[src/rtl/calc_pkg.sv]
// Shared calculator definitions: button map, default sizes and helper functions
// used by the push-button front end and the downstream calculator stages.
package calc_pkg;

  // 10 ms of stable input at a 100 MHz system clock
  localparam int DEFAULT_DEBOUNCE_CYCLES = 1_000_000;

  // Five buttons on the board: centre, up, down, left, right
  localparam int DEFAULT_NUM_BTN = 5;

  // Button bit positions within the btn_* vectors
  localparam int BTN_C = 0;
  localparam int BTN_U = 1;
  localparam int BTN_D = 2;
  localparam int BTN_L = 3;
  localparam int BTN_R = 4;

  // Width of a stability counter that counts 0 .. cycles-1.
  // It never drops below one bit, so a degenerate setting still elaborates.
  function automatic int cntWidth(input int cycles);
    int w;
    w = $clog2(cycles);
    if (w < 1) begin
      w = 1;
    end
    return w;
  endfunction

endpackage

[src/rtl/debounce_channel.sv]
// One button channel: a two-flop synchroniser, a stability counter and the
// registered level / press / release outputs.
module debounce_channel
  import calc_pkg::*;
#(
  parameter int DEBOUNCE_CYCLES = DEFAULT_DEBOUNCE_CYCLES
) (
  input  logic clk,
  input  logic rst,
  input  logic btn_raw,
  output logic btn_level,
  output logic btn_press,
  output logic btn_release
);

  localparam int CNT_W = cntWidth(DEBOUNCE_CYCLES);
  localparam logic [CNT_W-1:0] CNT_MAX = CNT_W'(DEBOUNCE_CYCLES - 1);
  localparam logic [CNT_W-1:0] CNT_ONE = CNT_W'(1);

  logic             r_sync1;
  logic             r_sync2;
  logic [CNT_W-1:0] r_cnt;
  logic             r_level;
  logic             r_press;
  logic             r_release;

  logic [CNT_W-1:0] w_cntNext;
  logic             w_levelNext;
  logic             w_pressNext;
  logic             w_releaseNext;

  // Bring the asynchronous pin into the clock domain; only r_sync2 is used past here
  always_ff @(posedge clk or posedge rst) begin
    if (rst) begin
      r_sync1 <= 1'b0;
      r_sync2 <= 1'b0;
    end else begin
      r_sync1 <= btn_raw;
      r_sync2 <= r_sync1;
    end
  end

  // Count how long the synchronised input has disagreed with the committed level.
  // Any agreement restarts the count. The level commits after the count reaches its maximum.
  always_comb begin
    w_cntNext     = r_cnt;
    w_levelNext   = r_level;
    w_pressNext   = 1'b0;
    w_releaseNext = 1'b0;
    if (r_sync2 == r_level) begin
      w_cntNext = '0;
    end else if (r_cnt == CNT_MAX) begin
      w_cntNext     = '0;
      w_levelNext   = r_sync2;
      w_pressNext   = r_sync2;
      w_releaseNext = ~r_sync2;
    end else begin
      w_cntNext = r_cnt + CNT_ONE;
    end
  end

  // Hold the counter, the committed level and the single-cycle edge pulses
  always_ff @(posedge clk or posedge rst) begin
    if (rst) begin
      r_cnt     <= '0;
      r_level   <= 1'b0;
      r_press   <= 1'b0;
      r_release <= 1'b0;
    end else begin
      r_cnt     <= w_cntNext;
      r_level   <= w_levelNext;
      r_press   <= w_pressNext;
      r_release <= w_releaseNext;
    end
  end

  assign btn_level   = r_level;
  assign btn_press   = r_press;
  assign btn_release = r_release;

endmodule

[src/rtl/button_debouncer.sv]
// Push-button front end: one independent debounce channel per board button.
// Downstream stages use btn_level or btn_press instead of the raw pins.
module button_debouncer
  import calc_pkg::*;
#(
  parameter int NUM_BTN         = DEFAULT_NUM_BTN,
  parameter int DEBOUNCE_CYCLES = DEFAULT_DEBOUNCE_CYCLES
) (
  input  logic               clk,
  input  logic               rst,
  input  logic [NUM_BTN-1:0] btn_raw,
  output logic [NUM_BTN-1:0] btn_level,
  output logic [NUM_BTN-1:0] btn_press,
  output logic [NUM_BTN-1:0] btn_release
);

  logic [NUM_BTN-1:0] w_level;
  logic [NUM_BTN-1:0] w_press;
  logic [NUM_BTN-1:0] w_release;

  // The channels share no state, so simultaneous presses produce pulses in the same cycle
  for (genvar i = 0; i < NUM_BTN; i++) begin : g_channel
    debounce_channel #(
      .DEBOUNCE_CYCLES(DEBOUNCE_CYCLES)
    ) u_channel (
      .clk        (clk),
      .rst        (rst),
      .btn_raw    (btn_raw[i]),
      .btn_level  (w_level[i]),
      .btn_press  (w_press[i]),
      .btn_release(w_release[i])
    );
  end

  assign btn_level   = w_level;
  assign btn_press   = w_press;
  assign btn_release = w_release;

endmodule

[config.mk]
export PLATFORM = ihp-sg13g2
export DESIGN_NAME = button_debouncer
export DESIGN_NICKNAME = d
export VERILOG_FILES = /design/src/rtl/calc_pkg.sv /design/src/rtl/debounce_channel.sv /design/src/rtl/button_debouncer.sv
export SDC_FILE = /design/constraint.sdc
export NUM_CORES = 1
export LEC_CHECK = 0
export BUFFER_PORTS_ARGS = -buffer_cell sg13g2_buf_4
export CAP_MARGIN = 20
export CORE_MARGIN = 20
export CORE_UTILIZATION = 55
export DETAILED_ROUTE_END_ITERATION = 8
export PLACE_DENSITY = 0.8
export SYNTH_ARGS = -nofsm -noshare
export SYNTH_HDL_FRONTEND = slang
export SYNTH_HIERARCHICAL = 1
export SYNTH_SLANG_ARGS = --single-unit
[constraint.sdc]
create_clock -name clk -period 1.6 [get_ports clk]
set_input_delay 0.24 -clock clk [delete_from_list [all_inputs] [get_ports clk]]
set_output_delay 0.24 -clock clk [all_outputs]
set_load 0.1 [all_outputs]
==> impl_metrics.ini, run 1 <==
[final_layout]
utilization = 0.668
fin_cells = 687
layout_commonest_cell = dfrbpq_1
nets = 693
final_cell_mix = dfrbpq_1 (125), nor2_1 (75), xnor2_1 (65), inv_1 (58), nor3_1 (35)
drive_gt1_frac = 0.176
antenna_cells = 0
fill_cells = 863
area_growth_pct = 16.0

[clock_network]
clock_latency_ps = 360
postCtsSetupBuffers = 0
clk_pin_slew_ps = 20
cts_sinks = 125
cts_tree = built
cts_root_buf = buf_8
numCtsBuffers = 49
htreeDepth = 5
clockBufferDepth = 3

[die]
die_area_mm2 = 0.0332
tap_cells = 0
fp.dieW_um = 182
io_pins = 22
rows = 36
start_util = 0.576
dieHeight_um = 182
core_mm2 = 0.0193

[sta]
holdWs_ps = 176
max_slew_margin = 0.843
drv_fanout = 1
setup_viol = 0
clock_skew_ps = 8.92
slew_violations = 0
setup_tns_ps = 0
fin_crit_ps = 1350
max_clock_freq_ghz = 0.739
worst_slew_pin_slew_ps = 393
rsz0062_at_grt = false
finalHoldViolations = 0
fin_crit_sh = 0.846

[power_and_ir_drop]
p_seq_frac = 0.504
power_frac_comb = 0.015
leakage_nw = 495
p_int_mw = 7.28
power.switching_mw = 1.27
p_sw_frac = 0.148
power_density_mw_per_mm2 = 661
ir_drop_v = 0.00370
power_frac_clock = 0.481

[setup_path]
cp_max_fo = 7
ff2ff_path_depth = 5
worstSetupEndpointType = register
cp.required_ps = 1830
worstPathArrival_ps = 1580
start_kind = register
critPathKind = register to register

[run_status]
violations = fanout limit
status = finished with violations

[placed_design]
dp.cells = 630
hpwl_um = 11300
place_congestion = 0.478
io_buffers = 21

[routing]
drt-total-wl_um = 16400
detail-route-antenna-nets = 0
drtIter0Drc = 295
metal2_length_um = 9350
routedWlPerCell_um = 23.9
vias = 4441
via_per_inst = 6.46
drc = 0
wl_metal3_um = 6640
dr.pass1.iters = 4
wl_metal4_um = 424

[grt]
grt_usage = 0.0684
grt_pass1_wl_um = 27500
antenna_found_initial = 0
overflow = 0
grt_max_degree = 17
grt_pass1_vias = 4541

[logic_synthesis]
synth-seq-area-share = 0.550
ys.warnings.count = 8
synth_area_per_cell_um2 = 18.6
synthCells = 600
ys_ff_latch = 125
netlist-cell-type-count = 26
synth.cell_area_mm2 = 0.0111
syn_nets = 607

[run]
maxCapViolCount = 0

[worst_hold_path]
holdCritPathClass = primary input to async pin
-- sequential cells by signal, summed over array words and instances (netlist names) --
register / cells
g_channel.u_channel/r_sync2: 5
g_channel.u_channel/btn_release: 5
g_channel.u_channel/btn_press: 5
g_channel.u_channel/btn_level: 5
g_channel.u_channel/r_sync1: 5
g_channel.u_channel/r_cnt: 100
-- per-stage QoR --
stage,power (mW),setup slack [ps],cell area [um2]
2_1_floorplan,4.42,459,11100
3_3_place_gp,4.45,317,11300
3_5_place_dp,4.45,236,11300
4_1_cts,8.58,259,12900
5_1_grt,8.78,142,12900
6_report,8.54,247,12900
-- path summary, 6_finish.rpt --
kind,from,end,slack [ps]
worst max-delay path,g_channel[0].u_channel/r_cnt[0],g_channel[0].u_channel/r_cnt[15],250
worst min-delay path,rst,g_channel[3].u_channel/r_cnt[2],180
worst max register to register,g_channel[0].u_channel/r_cnt[0],g_channel[0].u_channel/r_cnt[15],250
worst min register to register,g_channel[1].u_channel/r_sync1,g_channel[1].u_channel/r_sync2,180
max in group asynchronous,rst,g_channel[0].u_channel/r_cnt[18],980
min in group clk,g_channel[1].u_channel/r_sync1,g_channel[1].u_channel/r_sync2,180
-- layer usage --
metal,share of wire,global-route usage
Metal3,0.40,0.0990
Metal4,0.026,0.00162
Metal5,0,0
Metal2,0.57,0.183
-- cells in the mapped netlist (all sizes together) --
library cell  number  share of area
or3               10          0.011
a21o              10          0.012
buf               25          0.033
or4                5         0.0065
nor4              25          0.034
nor3              35          0.029
xnor2             65          0.085
a21oi             20          0.021
dfrbpq           125           0.55
nand2             35          0.024
and4              10          0.013
nand4             30          0.029
xor2              15          0.020
nor2b              5         0.0041
o21ai             15          0.012
nand3             15          0.012
inv               55          0.027
mux2               5         0.0081
nor2              95          0.068
-- final cells by class --
cell class                      instances  area [um2]  area share
Clock buffer                           49        1500       0.116
Clock inverter                          3        16.3     0.00126
Inverter                               55         299      0.0232
Multi-Input combinational cell        395        4350       0.336
Sequential cell                       125        6120       0.474
Timing Repair Buffer                   60         635      0.0491
-- logic make-up (layout without fill, tap and decap cells) --
kind of cell | after synthesis | in the layout | synth area share
AO/OA/AOI/OAI | 45 | 45 | 0.0456
XOR/XNOR | 80 | 80 | 0.104
buffers and inverters | 80 | 167 | 0.0603
flip-flops | 125 | 125 | 0.550
multiplexers | 5 | 5 | 0.00814
AND/OR/NAND/NOR | 265 | 265 | 0.232
-- power by group through the flow --
stage / Sequential [mW] / Clock (mW) / Combinational [mW]
4_1_cts: 4.30 / 4.15 / 0.130
3_5_place_dp: 4.33 / 0 / 0.121
3_3_place_gp: 4.33 / 0 / 0.117
6_report: 4.30 / 4.11 / 0.128
5_1_grt: 4.30 / 4.33 / 0.141
2_1_floorplan: 4.33 / 0 / 0.0919
-- worst max-delay path: stages, from the launching register on --
cell and delay [ps]:
dfrbpq_1 230, nand4_1 360, buf_1 200, nor4_2 210, a21o_1 160, a21oi_1 60
-- repair_timing --
item	4_1_cts	5_1_grt
hold endpoints to repair	5	0
hold buffers	5	0
resized for setup	0	0
endpoints found under the setup margin	0	0
(Power assumes the default switching activity.)
==> run 2: changes to the inputs <==
==> constraint.sdc (replaced) <==
create_clock -name clk -period 1.34 [get_ports clk]
set_input_delay 0.201 -clock clk [delete_from_list [all_inputs] [get_ports clk]]
set_output_delay 0.201 -clock clk [all_outputs]
set_load 0.1 [all_outputs]
==> impl_metrics.ini, run 2 (synthesis results as in run 1) <==
[grt]
grt_max_degree = 17
grt_usage = 0.0706
grt_pass1_wl_um = 28200
grt_pass1_vias = 4609
antenna_found_initial = 0
overflow = 0

[sta]
fin_crit_sh = 0.945
max_clock_freq_ghz = 0.790
finalHoldViolations = 0
drv_fanout = 1
max_slew_margin = 0.869
holdWs_ps = 175
slew_violations = 0
setup_tns_ps = 0
worst_slew_pin_slew_ps = 329
setup_viol = 0
fin_crit_ps = 1270
clock_skew_ps = 3.98

[routing]
routedWlPerCell_um = 24.1
vias = 4552
via_per_inst = 6.55
drtIter0Drc = 216
drt-total-wl_um = 16800
detail-route-antenna-nets = 0
dr.pass1.iters = 5
drc = 0

[die]
tap_cells = 0
start_util = 0.576
core_mm2 = 0.0193
io_pins = 22
fp.dieW_um = 182
rows = 36
die_area_mm2 = 0.0332
dieHeight_um = 182

[setup_path]
worstSetupEndpointType = register
cp.required_ps = 1570
crit_slowest_cell = nor4_1
cp_cell_sequence = nand4_1, buf_1, nor4_1, xnor2_1, nor2_1
cp_max_fo = 6
cp_top_family = simple AND/OR/NAND/NOR gates
path_buf_inv = 1
critPathKind = register to register
start_kind = register
max_stage_delay_ps = 260
worstPathArrival_ps = 1500

[clock_network]
htreeDepth = 5
cts_tree = built
cts_root_buf = buf_8
numCtsBuffers = 49
post_cts_resized = 0
clock_latency_ps = 360
clockBufferDepth = 3
cts_sinks = 125
clk_pin_slew_ps = 20

[final_layout]
drive_gt1_frac = 0.174
area_growth_pct = 16.5
largest_reg_flops = 100
multi_input_area_mm2 = 0.00435
seqCellArea_mm2 = 0.00612
layout_commonest_cell = dfrbpq_1
utilization = 0.671
fin_cells = 695
largest_register = g_channel.u_channel/r_cnt
fill_cells = 834
antenna_cells = 0
final_cell_mix = dfrbpq_1 (125), nor2_1 (75), xnor2_1 (65), inv_1 (58), buf_1 (41)
nets = 701

[placed_design]
io_buffers = 21
dp.cells = 631
hpwl_um = 11300
place_congestion = 0.483

[power_and_ir_drop]
power_density_mw_per_mm2 = 785
ir_drop_v = 0.0126
leakage_nw = 499
power_mw = 10.2

[run]
maxCapViolCount = 0

[run_status]
status = finished with violations
violations = fanout limit

[worst_hold_path]
holdCritPathClass = primary input to async pin
-- run 2: metrics by stage --
step / setup WS [ps] / area, um2
3_3_place_gp: 173 / 11300
4_1_cts: 37.9 / 12900
2_1_floorplan: 199 / 11100
5_1_grt: -2.03 / 13000
3_5_place_dp: 55.2 / 11300
6_report: 73.6 / 13000
-- run 2: worst register-to-register path: cells and delay by family, from the launching register on --
family	cells	stage delay [ps]
buf+inv	1	180
flops	1	240
simple gates	3	550
xor+xnor	1	160
-- run 2: layer usage --
metal / track usage / vias to the layer above / wire length (um)
Metal1: - / 2318 / -
Metal2: 0.187 / 2095 / 9320
Metal3: 0.103 / 132 / 6890
Metal4: 0.00202 / 7 / 542
Metal5: 0 / - / 28
-- run 2: final timing paths --
path                                                 start                                to  slack (ps)  cells after the start
min in group clk            g_channel[0].u_channel/r_sync1    g_channel[0].u_channel/r_sync2         190                      0
setup / recovery           g_channel[1].u_channel/r_cnt[0]  g_channel[1].u_channel/r_cnt[13]          70                      5
setup reg to reg           g_channel[1].u_channel/r_cnt[0]  g_channel[1].u_channel/r_cnt[13]          70                      5
max in group asynchronous                              rst  g_channel[1].u_channel/r_cnt[18]         810                      3
hold reg to reg             g_channel[0].u_channel/r_sync1    g_channel[0].u_channel/r_sync2         190                      0
hold / removal                                         rst  g_channel[3].u_channel/r_cnt[15]         170                      2
-- run 2: layout make-up --
type,instances,area share
clock buffers,49,0.116
clock inverters,3,0.00126
inverters,55,0.0231
multi-input cells,395,0.335
flip-flops and latches,125,0.472
repair buffers,68,0.0534
-- run 2: where the power goes --
group	switching [mW]	total, mW	internal (mW)
clock network	1.36	4.90	3.54
registers	0.0359	5.14	5.10
logic	0.104	0.155	0.0514
total	1.50	10.2	8.69
-- run 2: repair_timing --
action,CTS,global route
endpoints found under the setup margin,0,11
hold endpoints to repair,5,0
setup buffers,0,7
hold buffers,5,0
==> run 3: changes to the inputs <==
--- a/config.mk
+++ b/config.mk
@@ -7,7 +7,7 @@
 export LEC_CHECK = 0
 export BUFFER_PORTS_ARGS = -buffer_cell sg13g2_buf_4
 export CAP_MARGIN = 20
-export CORE_MARGIN = 20
+export CORE_MARGIN = 22
 export CORE_UTILIZATION = 55
 export DETAILED_ROUTE_END_ITERATION = 8
 export PLACE_DENSITY = 0.8
==> constraint.sdc (replaced) <==
create_clock -name clk -period 1.49 [get_ports clk]
set_input_delay 0.2235 -clock clk [delete_from_list [all_inputs] [get_ports clk]]
set_output_delay 0.2235 -clock clk [all_outputs]
set_load 0.1 [all_outputs]
==> impl_metrics.ini, run 3 (synthesis results as in run 1) <==
[sta]
clock_skew_ps = 10.8
fin_crit_sh = 0.898
max_clock_freq_ghz = 0.748
setup_tns_ps = 0
drv_fanout = 1
rsz0062_at_grt = false
max_slew_margin = 0.869
setup_viol = 0
worst_slew_pin_slew_ps = 329
fin_crit_ps = 1340
finalHoldViolations = 0
slew_violations = 0
holdWs_ps = 121
layout_setup_ws_ps = 153

[final_layout]
drive_gt1_frac = 0.175
seqCellArea_mm2 = 0.00612
fin_cells = 691
utilization = 0.652
final_area_mm2 = 0.0130
final_cell_mix = dfrbpq_1 (125), nor2_1 (75), xnor2_1 (65), inv_1 (58), buf_1 (37)
area_growth_pct = 16.3
largest_reg_flops = 100
antenna_cells = 0
layout_commonest_cell = dfrbpq_1
fill_cells = 906
largest_register = g_channel.u_channel/r_cnt
nets = 697
multi_input_area_mm2 = 0.00435

[routing]
via_per_inst = 6.46
drt-total-wl_um = 16300
dr.pass1.iters = 4
vias = 4462
routedWlPerCell_um = 23.7
drtIter0Drc = 306
drc = 0
detail-route-antenna-nets = 0

[power_and_ir_drop]
p_int_mw = 7.82
ir_drop_v = 0.0121
p_sw_frac = 0.147
power_density_mw_per_mm2 = 707
p_seq_frac = 0.505
power_frac_clock = 0.480
power_frac_comb = 0.015
power_mw = 9.16
power.switching_mw = 1.34
leakage_nw = 528

[placed_design]
post_dp_cell_area_mm2 = 0.0114
dp.cells = 634
place_ws_ps = 175
hpwl_um = 11600
place_congestion = 0.488
io_buffers = 21

[run_status]
violations = fanout limit
status = finished with violations

[die]
core_mm2 = 0.0199
io_pins = 22
dieHeight_um = 186
start_util = 0.561
die_area_mm2 = 0.0347
tap_cells = 0
fp.dieW_um = 186
rows = 37

[clock_network]
postCtsSetupBuffers = 0
cts_tree = built
cts_sinks = 125
numCtsBuffers = 49
clockBufferDepth = 3
clk_pin_slew_ps = 20
htreeDepth = 5
cts_root_buf = buf_8
ctsHoldBuffers = 5
post_cts_resized = 0
clock_latency_ps = 370

[setup_path]
worstReg2RegStart = g_channel[1].u_channel/r_cnt[2]
r2r_slack_ps = 150
cp_max_fo = 6
worstPathArrival_ps = 1570
worstSetupEndpointType = register
start_kind = register
ff2ff_path_depth = 6
startpoint = g_channel[1].u_channel/r_cnt[2]
critPathKind = register to register
cp.required_ps = 1720

[grt]
antenna_found_initial = 0
grt_max_degree = 17
grt_usage = 0.0675
grt_pass1_vias = 4549
overflow = 0
grt_pass1_wl_um = 27400

[worst_hold_path]
holdCritPathClass = primary input to async pin

[run]
maxCapViolCount = 0
run 3: cell count changes in the layout (fill, tap and decap cells not counted), sizes merged:
cell  previous run  this run
buf            112       108
run 3: worst max-delay path: stages, from the launching register on:
cell      delay [ps]
dfrbpq_1         220
nand4_1          220
buf_1            170
buf_1            130
nor4_2           230
a21o_1           170
a21oi_1           60
run 3: final timing paths:
kind	to
hold / removal	g_channel[3].u_channel/r_cnt[5]
setup reg to reg	g_channel[1].u_channel/r_cnt[15]
hold reg to reg	g_channel[0].u_channel/r_sync2
min in group clk	g_channel[0].u_channel/r_sync2
max in group asynchronous	g_channel[3].u_channel/btn_release
setup / recovery	g_channel[1].u_channel/r_cnt[15]
run 3: layout make-up:
cell class | count | share of cell area
Clock buffer | 49 | 0.116
Clock inverter | 3 | 0.00126
Inverter | 55 | 0.0231
Multi-Input combinational cell | 395 | 0.335
Sequential cell | 125 | 0.473
Timing Repair Buffer | 64 | 0.0513
run 3: layer usage:
| layer | GRT usage | wire (um) | part of all wire |
|---|---|---|---|
| Metal2 | 0.183 | 9010 | 0.55 |
| Metal3 | 0.0960 | 6670 | 0.41 |
| Metal4 | 0.00145 | 666 | 0.041 |
| Metal5 | 0 | 0 | 0 |
run 3: power by group through the flow:
stage / clock network [mW] / registers, mW / logic (mW)
floorplan: 0 / 4.65 / 0.0987
global placement: 0 / 4.65 / 0.126
detailed placement: 0 / 4.65 / 0.131
CTS: 4.45 / 4.62 / 0.141
global route: 4.62 / 4.62 / 0.155
finish: 4.40 / 4.62 / 0.138
